<file path="src/rtl/nasti_narrower_reader.sv">
// NASTI read-path narrower: splits wide AR bursts into narrow slave bursts
// and packs narrow R beats back into wide master beats.
module nasti_narrower_reader #(
    parameter int ID_WIDTH          = 2,
    parameter int ADDR_WIDTH        = 32,
    parameter int MASTER_DATA_WIDTH = 64,
    parameter int SLAVE_DATA_WIDTH  = 32,
    parameter int USER_WIDTH        = 1
) (
    input  logic                         clk,
    input  logic                         rstn,
    input  logic [ID_WIDTH-1:0]          master_ar_id,
    input  logic [ADDR_WIDTH-1:0]        master_ar_addr,
    input  logic [7:0]                   master_ar_len,
    input  logic [2:0]                   master_ar_size,
    input  logic [1:0]                   master_ar_burst,
    input  logic                         master_ar_lock,
    input  logic [3:0]                   master_ar_cache,
    input  logic [2:0]                   master_ar_prot,
    input  logic [3:0]                   master_ar_qos,
    input  logic [3:0]                   master_ar_region,
    input  logic [USER_WIDTH-1:0]        master_ar_user,
    input  logic                         master_ar_valid,
    output logic                         master_ar_ready,
    output logic [ID_WIDTH-1:0]          master_r_id,
    output logic [MASTER_DATA_WIDTH-1:0] master_r_data,
    output logic [1:0]                   master_r_resp,
    output logic                         master_r_last,
    output logic [USER_WIDTH-1:0]        master_r_user,
    output logic                         master_r_valid,
    input  logic                         master_r_ready,
    output logic [ID_WIDTH-1:0]          slave_ar_id,
    output logic [ADDR_WIDTH-1:0]        slave_ar_addr,
    output logic [7:0]                   slave_ar_len,
    output logic [2:0]                   slave_ar_size,
    output logic [1:0]                   slave_ar_burst,
    output logic                         slave_ar_lock,
    output logic [3:0]                   slave_ar_cache,
    output logic [2:0]                   slave_ar_prot,
    output logic [3:0]                   slave_ar_qos,
    output logic [3:0]                   slave_ar_region,
    output logic [USER_WIDTH-1:0]        slave_ar_user,
    output logic                         slave_ar_valid,
    input  logic                         slave_ar_ready,
    input  logic [ID_WIDTH-1:0]          slave_r_id,
    input  logic [SLAVE_DATA_WIDTH-1:0]  slave_r_data,
    input  logic [1:0]                   slave_r_resp,
    input  logic                         slave_r_last,
    input  logic [USER_WIDTH-1:0]        slave_r_user,
    input  logic                         slave_r_valid,
    output logic                         slave_r_ready
);
    localparam int MCS   = $clog2(MASTER_DATA_WIDTH / 8);
    localparam int SCS   = $clog2(SLAVE_DATA_WIDTH / 8);
    localparam int NLANE = MASTER_DATA_WIDTH / SLAVE_DATA_WIDTH;
    localparam int LW    = (NLANE > 1) ? $clog2(NLANE) : 1;
    localparam int OW    = MCS + 2;
    localparam logic [1:0] BURST_INCR = 2'b01;

    typedef enum logic [1:0] {S_IDLE, S_AR, S_R} state_t;

    typedef struct packed {
        logic [ID_WIDTH-1:0]   id;
        logic [ADDR_WIDTH-1:0] addr;
        logic [7:0]            len;
        logic [2:0]            size;
        logic [1:0]            burst;
        logic                  lock;
        logic [3:0]            cache;
        logic [2:0]            prot;
        logic [3:0]            qos;
        logic [3:0]            region;
        logic [USER_WIDTH-1:0] user;
    } req_t;

    state_t                       state, state_nxt;
    req_t                         req;
    logic [ADDR_WIDTH-1:0]        r_addr;
    logic [MASTER_DATA_WIDTH-1:0] asm_data;
    logic [1:0]                   resp_acc;
    logic [7:0]                   m_cnt;

    logic                         ar_hs, s_ar_hs, s_r_hs, m_r_hs;
    logic                         wide;
    logic [2:0]                   sh;
    logic [MCS-1:0]               size_mask;
    logic [15:0]                  ratio, lane_off, s_len;
    logic [ADDR_WIDTH-1:0]        step, r_next;
    logic [OW-1:0]                off, beat_bytes;
    logic                         final_beat;
    logic [LW-1:0]                lane;
    logic [MASTER_DATA_WIDTH-1:0] merged;
    logic [1:0]                   resp_max;

    assign ar_hs   = master_ar_valid && master_ar_ready;
    assign s_ar_hs = slave_ar_valid && slave_ar_ready;
    assign s_r_hs  = slave_r_valid && slave_r_ready;
    assign m_r_hs  = master_r_valid && master_r_ready;

    always_comb begin
        wide       = req.size > 3'(SCS);
        sh         = wide ? req.size - 3'(SCS) : 3'd0;
        size_mask  = MCS'((32'd1 << req.size) - 32'd1);
        ratio      = 16'd1 << sh;
        lane_off   = 16'((req.addr[MCS-1:0] & size_mask) >> SCS);
        s_len      = wide ? ({8'd0, req.len} << sh) + ratio - lane_off - 16'd1
                          : {8'd0, req.len};
        step       = wide ? ADDR_WIDTH'(SLAVE_DATA_WIDTH / 8)
                          : ADDR_WIDTH'(1) << req.size;
        r_next     = (r_addr & ~(step - ADDR_WIDTH'(1))) + step;
        off        = OW'(r_addr[MCS-1:0] & size_mask);
        beat_bytes = OW'(1) << req.size;
        // last narrow beat that still falls inside the current wide beat
        final_beat = (off + OW'(step)) >= beat_bytes;
        lane       = LW'((r_addr >> SCS) & ADDR_WIDTH'(NLANE - 1));
        merged     = asm_data;
        for (int i = 0; i < NLANE; i++) begin
            if (lane == LW'(i))
                merged[i*SLAVE_DATA_WIDTH +: SLAVE_DATA_WIDTH] = slave_r_data;
        end
        resp_max   = (slave_r_resp > resp_acc) ? slave_r_resp : resp_acc;
    end

    always_ff @(posedge clk or negedge rstn) begin
        if (!rstn) state <= S_IDLE;
        else       state <= state_nxt;
    end

    always_comb begin
        state_nxt = state;
        unique case (state)
            S_IDLE: if (ar_hs) state_nxt = S_AR;
            S_AR:   if (s_ar_hs) state_nxt = S_R;
            S_R:    if (m_r_hs && master_r_last) state_nxt = S_IDLE;
            default: state_nxt = S_IDLE;
        endcase
    end

    always_ff @(posedge clk or negedge rstn) begin
        if (!rstn) begin
            req            <= '0;
            r_addr         <= '0;
            asm_data       <= '0;
            resp_acc       <= '0;
            m_cnt          <= '0;
            master_r_valid <= 1'b0;
            master_r_data  <= '0;
            master_r_resp  <= '0;
            master_r_user  <= '0;
        end else begin
            if (ar_hs) begin
                req <= '{id: master_ar_id, addr: master_ar_addr,
                         len: master_ar_len, size: master_ar_size,
                         burst: master_ar_burst, lock: master_ar_lock,
                         cache: master_ar_cache, prot: master_ar_prot,
                         qos: master_ar_qos, region: master_ar_region,
                         user: master_ar_user};
                r_addr   <= master_ar_addr;
                m_cnt    <= '0;
                asm_data <= '0;
                resp_acc <= '0;
            end
            if (m_r_hs) begin
                master_r_valid <= 1'b0;
                m_cnt          <= m_cnt + 8'd1;
            end
            if (s_r_hs) begin
                r_addr <= r_next;
                if (final_beat) begin
                    master_r_valid <= 1'b1;
                    master_r_data  <= merged;
                    master_r_resp  <= resp_max;
                    master_r_user  <= slave_r_user;
                    asm_data       <= '0;
                    resp_acc       <= '0;
                end else begin
                    asm_data <= merged;
                    resp_acc <= resp_max;
                end
            end
        end
    end

    assign master_ar_ready = (state == S_IDLE);
    assign slave_ar_valid  = (state == S_AR);
    assign slave_r_ready   = (state == S_R) && (!master_r_valid || master_r_ready);
    assign master_r_id     = req.id;
    assign master_r_last   = master_r_valid && (m_cnt == req.len);

    assign slave_ar_id     = req.id;
    assign slave_ar_addr   = req.addr;
    assign slave_ar_len    = s_len[7:0];
    assign slave_ar_size   = wide ? 3'(SCS) : req.size;
    assign slave_ar_burst  = req.burst;
    assign slave_ar_lock   = req.lock;
    assign slave_ar_cache  = req.cache;
    assign slave_ar_prot   = req.prot;
    assign slave_ar_qos    = req.qos;
    assign slave_ar_region = req.region;
    assign slave_ar_user   = req.user;

    logic unused_ok;
    assign unused_ok = ^{slave_r_id, slave_r_last, s_len[15:8]};

    logic [2:0]  ar_sh;
    logic [15:0] ar_beats;
    always_comb begin
        ar_sh    = (master_ar_size > 3'(SCS)) ? master_ar_size - 3'(SCS) : 3'd0;
        ar_beats = ({8'd0, master_ar_len} + 16'd1) << ar_sh;
    end

    always_ff @(posedge clk) begin
        if (rstn && ar_hs) begin
            assert (master_ar_burst == BURST_INCR)
                else $fatal(1, "master AR burst is not INCR");
            assert (master_ar_size <= 3'(MCS))
                else $fatal(1, "master AR size exceeds bus width");
            assert (ar_beats <= 16'd256)
                else $fatal(1, "narrowed burst longer than 256 beats");
        end
    end
endmodule
</file>
<file path="config.mk">
export PLATFORM = asap7
export DESIGN_NAME = nasti_narrower_reader
export DESIGN_NICKNAME = d
export VERILOG_FILES = /design/src/rtl/nasti_narrower_reader.sv
export SDC_FILE = /design/constraint.sdc
export NUM_CORES = 1
export LEC_CHECK = 0
export ABC_AREA = 1
export BUFFER_PORTS_ARGS = -buffer_cell BUFx3_ASAP7_75t_R
export CORE_ASPECT_RATIO = 0.75
export CORE_MARGIN = 1.5
export CORE_UTILIZATION = 45
export CORNER = BC
export CTS_CLUSTER_DIAMETER = 20
export DETAILED_ROUTE_END_ITERATION = 10
export MAX_ROUTING_LAYER = M5
export PLACE_DENSITY = 0.78
export SYNTH_ARGS = -nofsm -noshare
export SYNTH_HDL_FRONTEND = slang
export SYNTH_SLANG_ARGS = --single-unit
</file>
<file path="constraint.sdc">
# times in ps, capacitances in fF
create_clock -name clk -period 300 [get_ports clk]
set_clock_uncertainty 10 [all_clocks]
set_input_delay 60 -clock clk [delete_from_list [all_inputs] [get_ports clk]]
set_output_delay 60 -clock clk [all_outputs]
set_load 2 [all_outputs]
</file>
==> run_results.csv, run 1 <==
group,metric,value,unit
outcome,status,"finished with violations",
outcome,violations,"negative setup slack",
synth,yosysTopAreaCellShare,51.6,%
cts,clock-sinks,211,
die,initial_core_util,45.5,%
final_layout,diodes,0,
timing,min_period_over_period,122,%
final_layout,fill_cells,1643,
power_and_ir_drop,combPwrFrac,56.3,%
route,dr.pass1.iters,4,
placed_design,portBuffers,241,
grt,grt_pass1_wl,5280,um
setup_path,startpoint,"req[21]$_DFFE_PN0P_",
setup_path,r2r_start,"req[21]$_DFFE_PN0P_",
synth,synth_area,155,um^2
grt,grt_start_max_net_pins,66,
placed_design,postPlaceCellArea,184,um^2
hold_path,hold_path_depth,2,
cts,clk_path_buf_depth,3,
die,io_pins,246,
power_and_ir_drop,cell_internal_pwr,3.56,mW
placed_design,place_congestion,0.604,
setup_path,endpoint_kind,"output port",
route,detail_route.iter0.violations,242,
route,vias,10864,
final_layout,fin_util,57.3,%
timing,rsz0062_at_grt,"true",
timing,period_needed,367,ps
route,wl_m3,1530,um
synth,synthCells,1075,
die,core_area,341,um^2
final_layout,syn2layout_area_growth,26.1,%
cts,insertion_delay,61,ps
synth,seq_area_frac_synth,51.6,%
synth,ys.flop_type,"DFFASRHQNx1",
setup_path,path_cells,"AOI21x1 -> BUFx6f -> AO21x1 -> INVx1 -> AND3x1 -> AOI21x1 -> FAx1 -> BUFx3 -> OAI21x1 -> NAND2x1 -> XOR2x2 -> BUFx3",
power_and_ir_drop,seq_power_share,30.9,%
die,fp.dieH,19.1,um
synth,ys_types,33,
run,cap_violations,0,
cts,cts_tree,"built",
cts,cts_buffers,12,
setup_path,rr_worst_depth,10,
die,die_area,466,um^2
timing,tightest_slew,138,ps
hold_path,holdPathEnd,"slave_ar_addr[20]$_DFFE_PN0P_",
route,wirelength_m2,1200,um
hold_path,hold_path_class,"primary input to register",
route,wl_per_cell,2.00,um
placed_design,hpwl,2430,um
route,ant_nets,0,
timing,setup_viol,6,
grt,grt_pass1_vias,10285,
route,route.m4.wl,442,um
final_layout,final_common_cell,"BUFx3",
route,drc_errors,0,
timing,fmax,2720,MHz
timing,setup_ws,-67.0,ps
setup_path,crit_fanout,4,
timing,drv_slew,0,
synth,ys_async_sr_fraction,100,%
synth,synth_warnings,1,
setup_path,critPathLaunchType,"register",
power_and_ir_drop,ir_worst_vdd,0.0115,V
cts,cts_root_buffer,"BUFx8",
power_and_ir_drop,p_clk_share,12.8,%
grt,track_usage,11.1,%
setup_path,required,230,ps
timing,max-slew-margin-rel,56.9,%
setup_path,arrival,297,ps
die,die_w,24.4,um
synth,syn_area_per_cell,0.144,um^2
hold_path,min-delay-start,"master_ar_addr[20]",
setup_path,critPathKind,"register to output port",
grt,overflow,0,
power_and_ir_drop,powerDensity,30200,nW/um^2
synth,ys_top_cells_by_area,"DFFASRHQNx1 52%, NOR2x1 8.2%, AO21x1 8.1%, OAI22x1 6.1%, NAND2x1 5.6%",
route,wirelength,3340,um
final_layout,drive_gt1_share,31.3,%
final_layout,mostFrequentLayoutCells,"282 x BUFx3, 211 x DFFASRHQNx1, 211 x TIEHIx1",
cts,clk_transition_reported_paths,14,ps
die,row_count,59,
setup_path,regToRegSetupSlack,29,ps
synth,synth-seq-cells,211,
setup_path,critPathSlowestCell,"DFFASRHQNx1",
timing,finalHoldViolations,0,
final_layout,fin_nets,1657,
final_layout,final_area,195,um^2
setup_path,worstReg2RegEnd,"master_r_data[58]$_DFFE_PN0P_",
synth,synth_top_area_cell,"DFFASRHQNx1",
setup_path,crit_family,"buffers and inverters",
setup_path,critPathMaxStageDelay,46,ps
power_and_ir_drop,power_switching,2.34,mW
route,viasPerCell,6.50,
power_and_ir_drop,switching_share,39.6,%
power_and_ir_drop,power.leakage,91.6,nW
setup_path,path_buf_inv,4,
cts,cts_max_level,1,
power by group through the flow:
stage	Sequential, mW	Clock (mW)	Combinational, mW
after global routing	1.84	0.794	3.47
after floorplan	1.82	0	2.42
final	1.82	0.755	3.32
after detailed placement	1.84	0	3.19
after global placement	1.83	0	3.17
after CTS	1.82	0.767	3.29
cells in the mapped netlist, types with 2 or more instances:
| cell type | number |
|---|---|
| AND2x2 | 6 |
| AND3x1 | 8 |
| AO21x1 | 144 |
| AO22x1 | 4 |
| AO32x1 | 4 |
| AOI211x1 | 2 |
| AOI21x1 | 8 |
| BUFx2 | 92 |
| BUFx3 | 13 |
| BUFx4f | 2 |
| BUFx6f | 10 |
| DFFASRHQNx1 | 211 |
| INVx1 | 156 |
| NAND2x1 | 100 |
| NAND2x2 | 2 |
| NOR2x1 | 146 |
| NOR2x2 | 2 |
| OA21x2 | 72 |
| OAI21x1 | 10 |
| OAI22x1 | 65 |
| OR4x1 | 2 |
| XNOR2x2 | 4 |
| XOR2x2 | 2 |
cell type report:
class	instances	area, um^2	area share [%]
inverters	158	7.01	3.59
well taps	118	3.44	1.76
repair buffers	366	32.3	16.5
multi-input cells	587	58.9	30.1
flip-flops and latches	211	80.0	40.9
tie cells	212	9.27	4.75
clock inverters	4	0.321	0.164
clock buffers	16	4.16	2.13
routing by layer:
metal	vias to the layer above	part of all wire [%]	track usage [%]
M1	4094	-	-
M4	162	13	3.56
M7	-	0	-
M6	0	0	-
M3	741	46	16.2
M2	5867	36	20.0
M5	0	5.0	2.33
worst max-delay path by stage:
stage / cells past startpoint / end / slack (ps)
finish: 12 / slave_ar_len[4] / -67
global route: 12 / slave_ar_len[4] / -80
CTS: 12 / slave_ar_len[4] / -70
detailed placement: 12 / slave_ar_len[4] / -11
global placement: 12 / slave_ar_len[4] / -7
floorplan: 13 / slave_ar_len[4] / -22
registers in the layout, summed over array words and instances (netlist names), 4 cells and up:
signal,cells
m_cnt,8
slave_ar_region,4
asm_data,64
master_r_data,64
slave_ar_cache,4
req,11
slave_ar_addr,32
slave_ar_qos,4
what timing repair did:
item | in CTS | in global routing
endpoints found under the setup margin | 6 | 6
setup buffers | 10 | 4
pin swaps | 5 | 7
endpoints found under the hold margin | 62 | 1
resized for setup | 14 | 2
hold buffers | 62 | 1
per-stage QoR:
step	setup TNS (ps)	setup WS, ps	hold WS (ps)	total power, mW	std cells
2_1_floorplan	-22.4	-22.4	27.2	4.24	1285
3_3_place_gp	-6.96	-6.96	27.9	5.00	1576
3_5_place_dp	-10.5	-10.5	28.3	5.03	1576
4_1_cts	-141	-70.3	0.0775	5.88	1667
5_1_grt	-198	-79.6	0.134	6.11	1672
6_report	-135	-67.0	2.31	5.89	1672
cells by family after synthesis:
group / count (synthesis) / share of synthesized area [%]
fa+ha+maj: 1 / 0.132
buf+inv: 275 / 10.6
xor+xnor: 6 / 0.621
other cells: 2 / 0.0565
simple gates: 269 / 15.5
compound gates: 311 / 21.4
flops: 211 / 51.6
Power figures use the tool's default switching activity.
==> inputs of run 2 (changes only) <==
--- a/config.mk
+++ b/config.mk
@@ -13,8 +13,10 @@
 export CORNER = BC
 export CTS_CLUSTER_DIAMETER = 20
 export DETAILED_ROUTE_END_ITERATION = 10
+export HOLD_SLACK_MARGIN = 5.0
 export MAX_ROUTING_LAYER = M5
 export PLACE_DENSITY = 0.78
+export SKIP_LAST_GASP = 1
 export SYNTH_ARGS = -nofsm -noshare
 export SYNTH_HDL_FRONTEND = slang
 export SYNTH_SLANG_ARGS = --single-unit
==> run_results.csv, run 2 (synthesis gave the netlist of run 1 again) <==
group,metric,value,unit
setup_path,required,230,ps
route,viasPerCell,6.51,
timing,min_period_over_period,123,%
cts,clock-sinks,211,
cts,cts_buffers,12,
cts,clk_path_buf_depth,3,
setup_path,crit_fanout,4,
route,top_layer,"M5",
route,wl_per_cell,2.00,um
setup_path,critPathLaunchType,"register",
timing,rsz0062_at_grt,"true",
grt,grt_start_max_net_pins,66,
power_and_ir_drop,ir_worst_vdd,0.0114,V
power_and_ir_drop,p_clk_share,12.8,%
cts,cts_tree,"built",
route,ant_nets,0,
setup_path,endpoint_kind,"output port",
final_layout,drive_gt1_share,31.3,%
route,vias,10906,
die,row_count,59,
grt,grt_pass1_wl,5290,um
cts,cts_root_buffer,"BUFx8",
timing,fmax,2720,MHz
timing,finalHoldViolations,0,
final_layout,final_common_cell,"BUFx3",
final_layout,mostFrequentLayoutCells,"283 x BUFx3, 211 x DFFASRHQNx1, 211 x TIEHIx1",
outcome,status,"finished with violations",
power_and_ir_drop,power_switching,2.33,mW
final_layout,ff_latch_area,80.0,um^2
route,dr.pass1.iters,4,
route,wl_m3,1530,um
die,io_pins,246,
power_and_ir_drop,cell_internal_pwr,3.55,mW
setup_path,arrival,298,ps
final_layout,final_area,195,um^2
timing,setup_ws,-67.6,ps
power_and_ir_drop,powerDensity,30100,nW/um^2
final_layout,multi_input_area,58.8,um^2
die,core_area,341,um^2
die,initial_core_util,45.5,%
run,cap_violations,0,
power_and_ir_drop,power.leakage,91.5,nW
cts,insertion_delay,61,ps
placed_design,place_congestion,0.604,
route,drc_errors,0,
route,wirelength,3350,um
final_layout,diodes,0,
timing,tightest_slew,137,ps
final_layout,syn2layout_area_growth,26.1,%
grt,track_usage,11.1,%
placed_design,postPlaceCellArea,184,um^2
timing,period_needed,368,ps
grt,overflow,0,
setup_path,critPathKind,"register to output port",
grt,grt_pass1_vias,10288,
placed_design,dp_slack,-10.5,ps
die,fp.dieH,19.1,um
timing,drv_slew,0,
placed_design,hpwl,2430,um
die,die_w,24.4,um
power_and_ir_drop,seq_power_share,31.0,%
hold_path,hold_path_class,"primary input to async pin",
route,route.m4.wl,445,um
power_and_ir_drop,combPwrFrac,56.2,%
outcome,violations,"negative setup slack",
placed_design,portBuffers,241,
route,wirelength_m2,1200,um
final_layout,fin_nets,1659,
power_and_ir_drop,switching_share,39.7,%
die,die_area,466,um^2
cts,cts_max_level,1,
final_layout,fill_cells,1645,
timing,setup_viol,6,
timing,max-slew-margin-rel,57.0,%
route,detail_route.iter0.violations,219,
cts,clk_transition_reported_paths,14,ps
## run 2: path summary, 6_finish.rpt
| kind | from | end | slack [ps] | cells past startpoint |
|---|---|---|---|---|
| max | req[21]$_DFFE_PN0P_ | slave_ar_len[4] | -68 | 12 |
| min | rstn | master_r_data[18]$_DFFE_PN0P_ | 3 | 1 |
| max reg2reg | req[21]$_DFFE_PN0P_ | master_r_data[58]$_DFFE_PN0P_ | 31 | 10 |
| min reg2reg | asm_data[12]$_DFFE_PN0P_ | asm_data[12]$_DFFE_PN0P_ | 29 | 1 |
| max in group asynchronous | rstn | m_cnt[3]$_DFFE_PN0P_ | 187 | 2 |
| min in group clk | master_ar_burst[0] | slave_ar_burst[0]$_DFFE_PN0P_ | 10 | 3 |
## run 2: power by group through the flow
stage	logic, mW	clock network (mW)	registers (mW)
2_1_floorplan	2.42	0	1.82
3_3_place_gp	3.17	0	1.83
3_5_place_dp	3.19	0	1.84
4_1_cts	3.29	0.767	1.82
5_1_grt	3.45	0.794	1.84
6_report	3.30	0.755	1.82
## run 2: area by class of cell
cell class	instances	share of cell area, %
Clock buffer	16	2.13
Clock inverter	4	0.164
Inverter	158	3.58
Multi-Input combinational cell	587	30.1
Sequential cell	211	41.0
Tap cell	118	1.76
Tie cell	212	4.75
Timing Repair Buffer	368	16.5
## run 2: per-layer routing
layer / global-route usage, % / up-vias
M2: 20.1 / 5864
M4: 3.51 / 174
M6: - / 0
M7: - / -
M3: 16.2 / 770
M5: 2.30 / 0
M1: - / 4098
## run 2: critical path, stage by stage (launching register included)
cell,delay (ps)
DFFASRHQNx1,46
AOI21x1,18
BUFx6f,18
AO21x1,17
INVx1,11
AND3x1,21
AOI21x1,11
FAx1,23
BUFx3,18
OAI21x1,8
NAND2x1,9
XOR2x2,24
BUFx3,13
## run 2: what timing repair did
item,4_1_cts,5_1_grt
endpoints found under the hold margin,67,0
pin swaps,5,7
endpoints found under the setup margin,6,6
hold buffers,66,0
gates resized for setup,11,0
setup buffers,10,3
## run 2: metrics by stage
stage / setup TNS (ps) / instances / util, % / hold WS [ps] / power (mW)
6_report: -121 / 1674 / 57.3 / 2.89 / 5.88
3_3_place_gp: -6.96 / 1576 / 54.1 / 27.9 / 5.00
3_5_place_dp: -10.5 / 1576 / 54.1 / 28.3 / 5.03
4_1_cts: -143 / 1671 / 57.2 / 5.88 / 5.88
2_1_floorplan: -22.4 / 1285 / - / 27.2 / 4.24
5_1_grt: -181 / 1674 / 57.3 / 5.17 / 6.09
==> inputs of run 3 (changes only) <==
--- a/config.mk
+++ b/config.mk
@@ -13,9 +13,9 @@
 export CORNER = BC
 export CTS_CLUSTER_DIAMETER = 20
 export DETAILED_ROUTE_END_ITERATION = 10
-export HOLD_SLACK_MARGIN = 5.0
 export MAX_ROUTING_LAYER = M5
 export PLACE_DENSITY = 0.78
+export RECOVER_POWER = 100
 export SKIP_LAST_GASP = 1
 export SYNTH_ARGS = -nofsm -noshare
 export SYNTH_HDL_FRONTEND = slang
==> run_results.csv, run 3 (synthesis gave the netlist of run 1 again) <==
group,metric,value,unit
grt,m3_usage,16.1,%
setup_path,critPathMaxStageDelay,46,ps
run,cap_violations,0,
outcome,violations,"negative setup slack",
setup_path,rr_worst_depth,5,
die,fp.dieH,19.1,um
final_layout,fin_util,56.5,%
die,io_pins,246,
timing,setup_viol,71,
power_and_ir_drop,switching_share,40.3,%
power_and_ir_drop,ir_worst_vdd,0.0116,V
route,detail_route.iter0.violations,193,
cts,cts_buffers,12,
cts,clk_transition_reported_paths,13,ps
grt,grt_start_max_net_pins,66,
setup_path,arrival,298,ps
setup_path,r2r_start,"state[0]$_DFFE_PN0P_",
timing,finalHoldViolations,0,
route,route.m4.wl,441,um
cts,cts_root_buffer,"BUFx8",
hold_path,holdPathEnd,"slave_ar_addr[20]$_DFFE_PN0P_",
route,wl_per_cell,2.00,um
route,vias,10889,
route,wirelength,3340,um
setup_path,critPathSlowestCell,"DFFASRHQNx1",
cts,cts_max_level,1,
grt,track_usage,11.1,%
placed_design,dp_slack,-10.5,ps
power_and_ir_drop,power_switching,2.31,mW
route,drc_errors,0,
placed_design,place_congestion,0.604,
setup_path,critPathKind,"register to output port",
setup_path,critPathLaunchType,"register",
grt,top_usage_layer,"M2",
outcome,status,"finished with violations",
power_and_ir_drop,powerDensity,29800,nW/um^2
grt,m4_usage,3.56,%
grt,m2_usage,20.0,%
timing,tightest_slew,211,ps
hold_path,min-delay-start,"master_ar_addr[20]",
setup_path,worstReg2RegEnd,"asm_data[3]$_DFFE_PN0P_",
setup_path,path_cells,"BUFx3 -> BUFx2 -> INVx3 -> AND3x1 -> INVx1 -> AND2x4 -> OAI21x1 -> FAx1 -> INVx1 -> NAND3x1 -> NAND2x1 -> XOR2x2 -> BUFx3",
cts,clock-sinks,211,
power_and_ir_drop,seq_power_share,31.8,%
route,viasPerCell,6.52,
route,wirelength_m2,1210,um
die,core_area,341,um^2
route,ant_nets,0,
final_layout,syn2layout_area_growth,24.2,%
cts,cts_tree,"built",
placed_design,hpwl,2430,um
placed_design,postPlaceCellArea,184,um^2
final_layout,final_area,192,um^2
final_layout,fin_nets,1656,
final_layout,drive_gt1_share,30.9,%
setup_path,endpoint_kind,"output port",
final_layout,fill_cells,1726,
hold_path,hold_path_class,"primary input to register",
die,row_count,59,
timing,fmax,2720,MHz
setup_path,required,230,ps
timing,setup_ws,-67.8,ps
timing,min_period_over_period,123,%
final_layout,mostFrequentLayoutCells,"211 x DFFASRHQNx1, 211 x TIEHIx1, 206 x BUFx2",
power_and_ir_drop,cell_internal_pwr,3.42,mW
cts,clk_path_buf_depth,3,
placed_design,portBuffers,241,
die,initial_core_util,45.5,%
timing,hold_slack,2.68,ps
grt,grt_pass1_vias,10263,
cts,insertion_delay,61,ps
power_and_ir_drop,power.leakage,87.5,nW
timing,drv_slew,0,
timing,period_needed,368,ps
timing,max-slew-margin-rel,34.2,%
power_and_ir_drop,p_clk_share,13.2,%
setup_path,crit_fanout,6,
final_layout,diodes,0,
grt,grt_pass1_wl,5270,um
die,die_area,466,um^2
die,die_w,24.4,um
power_and_ir_drop,combPwrFrac,55.0,%
timing,rsz0062_at_grt,"true",
route,dr.pass1.iters,3,
setup_path,regToRegSetupSlack,-16,ps
hold_path,hold_path_depth,2,
route,wl_m3,1530,um
timing,tns,-597,ps
grt,overflow,0,
run 3: worst max-delay path by stage:
stage	cells after the start	end	startpoint	slack (ps)
floorplan	13	slave_ar_len[4]	req[19]$_DFFE_PN0P_	-22
global placement	12	slave_ar_len[4]	req[21]$_DFFE_PN0P_	-7
detailed placement	12	slave_ar_len[4]	req[21]$_DFFE_PN0P_	-11
CTS	12	slave_ar_len[4]	req[19]$_DFFE_PN0P_	-70
global route	12	slave_ar_len[4]	req[21]$_DFFE_PN0P_	-80
finish	13	slave_ar_len[4]	req[21]$_DFFE_PN0P_	-68
run 3: power by group through the flow:
stage / Sequential, mW / Clock (mW) / Combinational [mW]
global route: 1.84 / 0.794 / 3.30
detailed placement: 1.84 / 0 / 3.19
global placement: 1.83 / 0 / 3.17
floorplan: 1.82 / 0 / 2.42
CTS: 1.82 / 0.767 / 3.29
finish: 1.82 / 0.755 / 3.15
run 3: through the flow:
step / instances / power (mW)
floorplan: 1285 / 4.24
global placement: 1576 / 5.00
detailed placement: 1576 / 5.03
CTS: 1667 / 5.88
global route: 1671 / 5.94
finish: 1671 / 5.73
run 3: layout make-up:
class                   instances  area (um^2)  share of cell area, %
inverters                     158         6.98                   3.63
well taps                     118         3.44                   1.79
clock inverters                 4        0.321                  0.167
multi-input cells             587         58.6                   30.4
tie cells                     212         9.27                   4.82
flip-flops and latches        211         80.0                   41.6
repair buffers                365         29.7                   15.4
clock buffers                  16         4.16                   2.16
run 3: worst max-delay path, delay by kind of cell (launching register included):
kind | cells | cell delay [ps]
fa+ha+maj | 1 | 18
buf+inv | 6 | 83
compound gates | 1 | 11
xor+xnor | 1 | 24
simple gates | 4 | 54
flops | 1 | 46
run 3: what timing repair did:
item / CTS / global route
resized for setup: 11 / 0
hold endpoints to repair: 62 / 1
setup endpoints to repair: 6 / 6
hold buffers: 62 / 1
setup buffers: 10 / 3
pin swaps: 5 / 7
run 3: layer usage:
metal  up-vias  part of all wire (%)
M6           0                     0
M4         166                    13
M1        4092                     -
M7           -                     0
M3         739                    46
M2        5892                    36
M5           0                   4.8
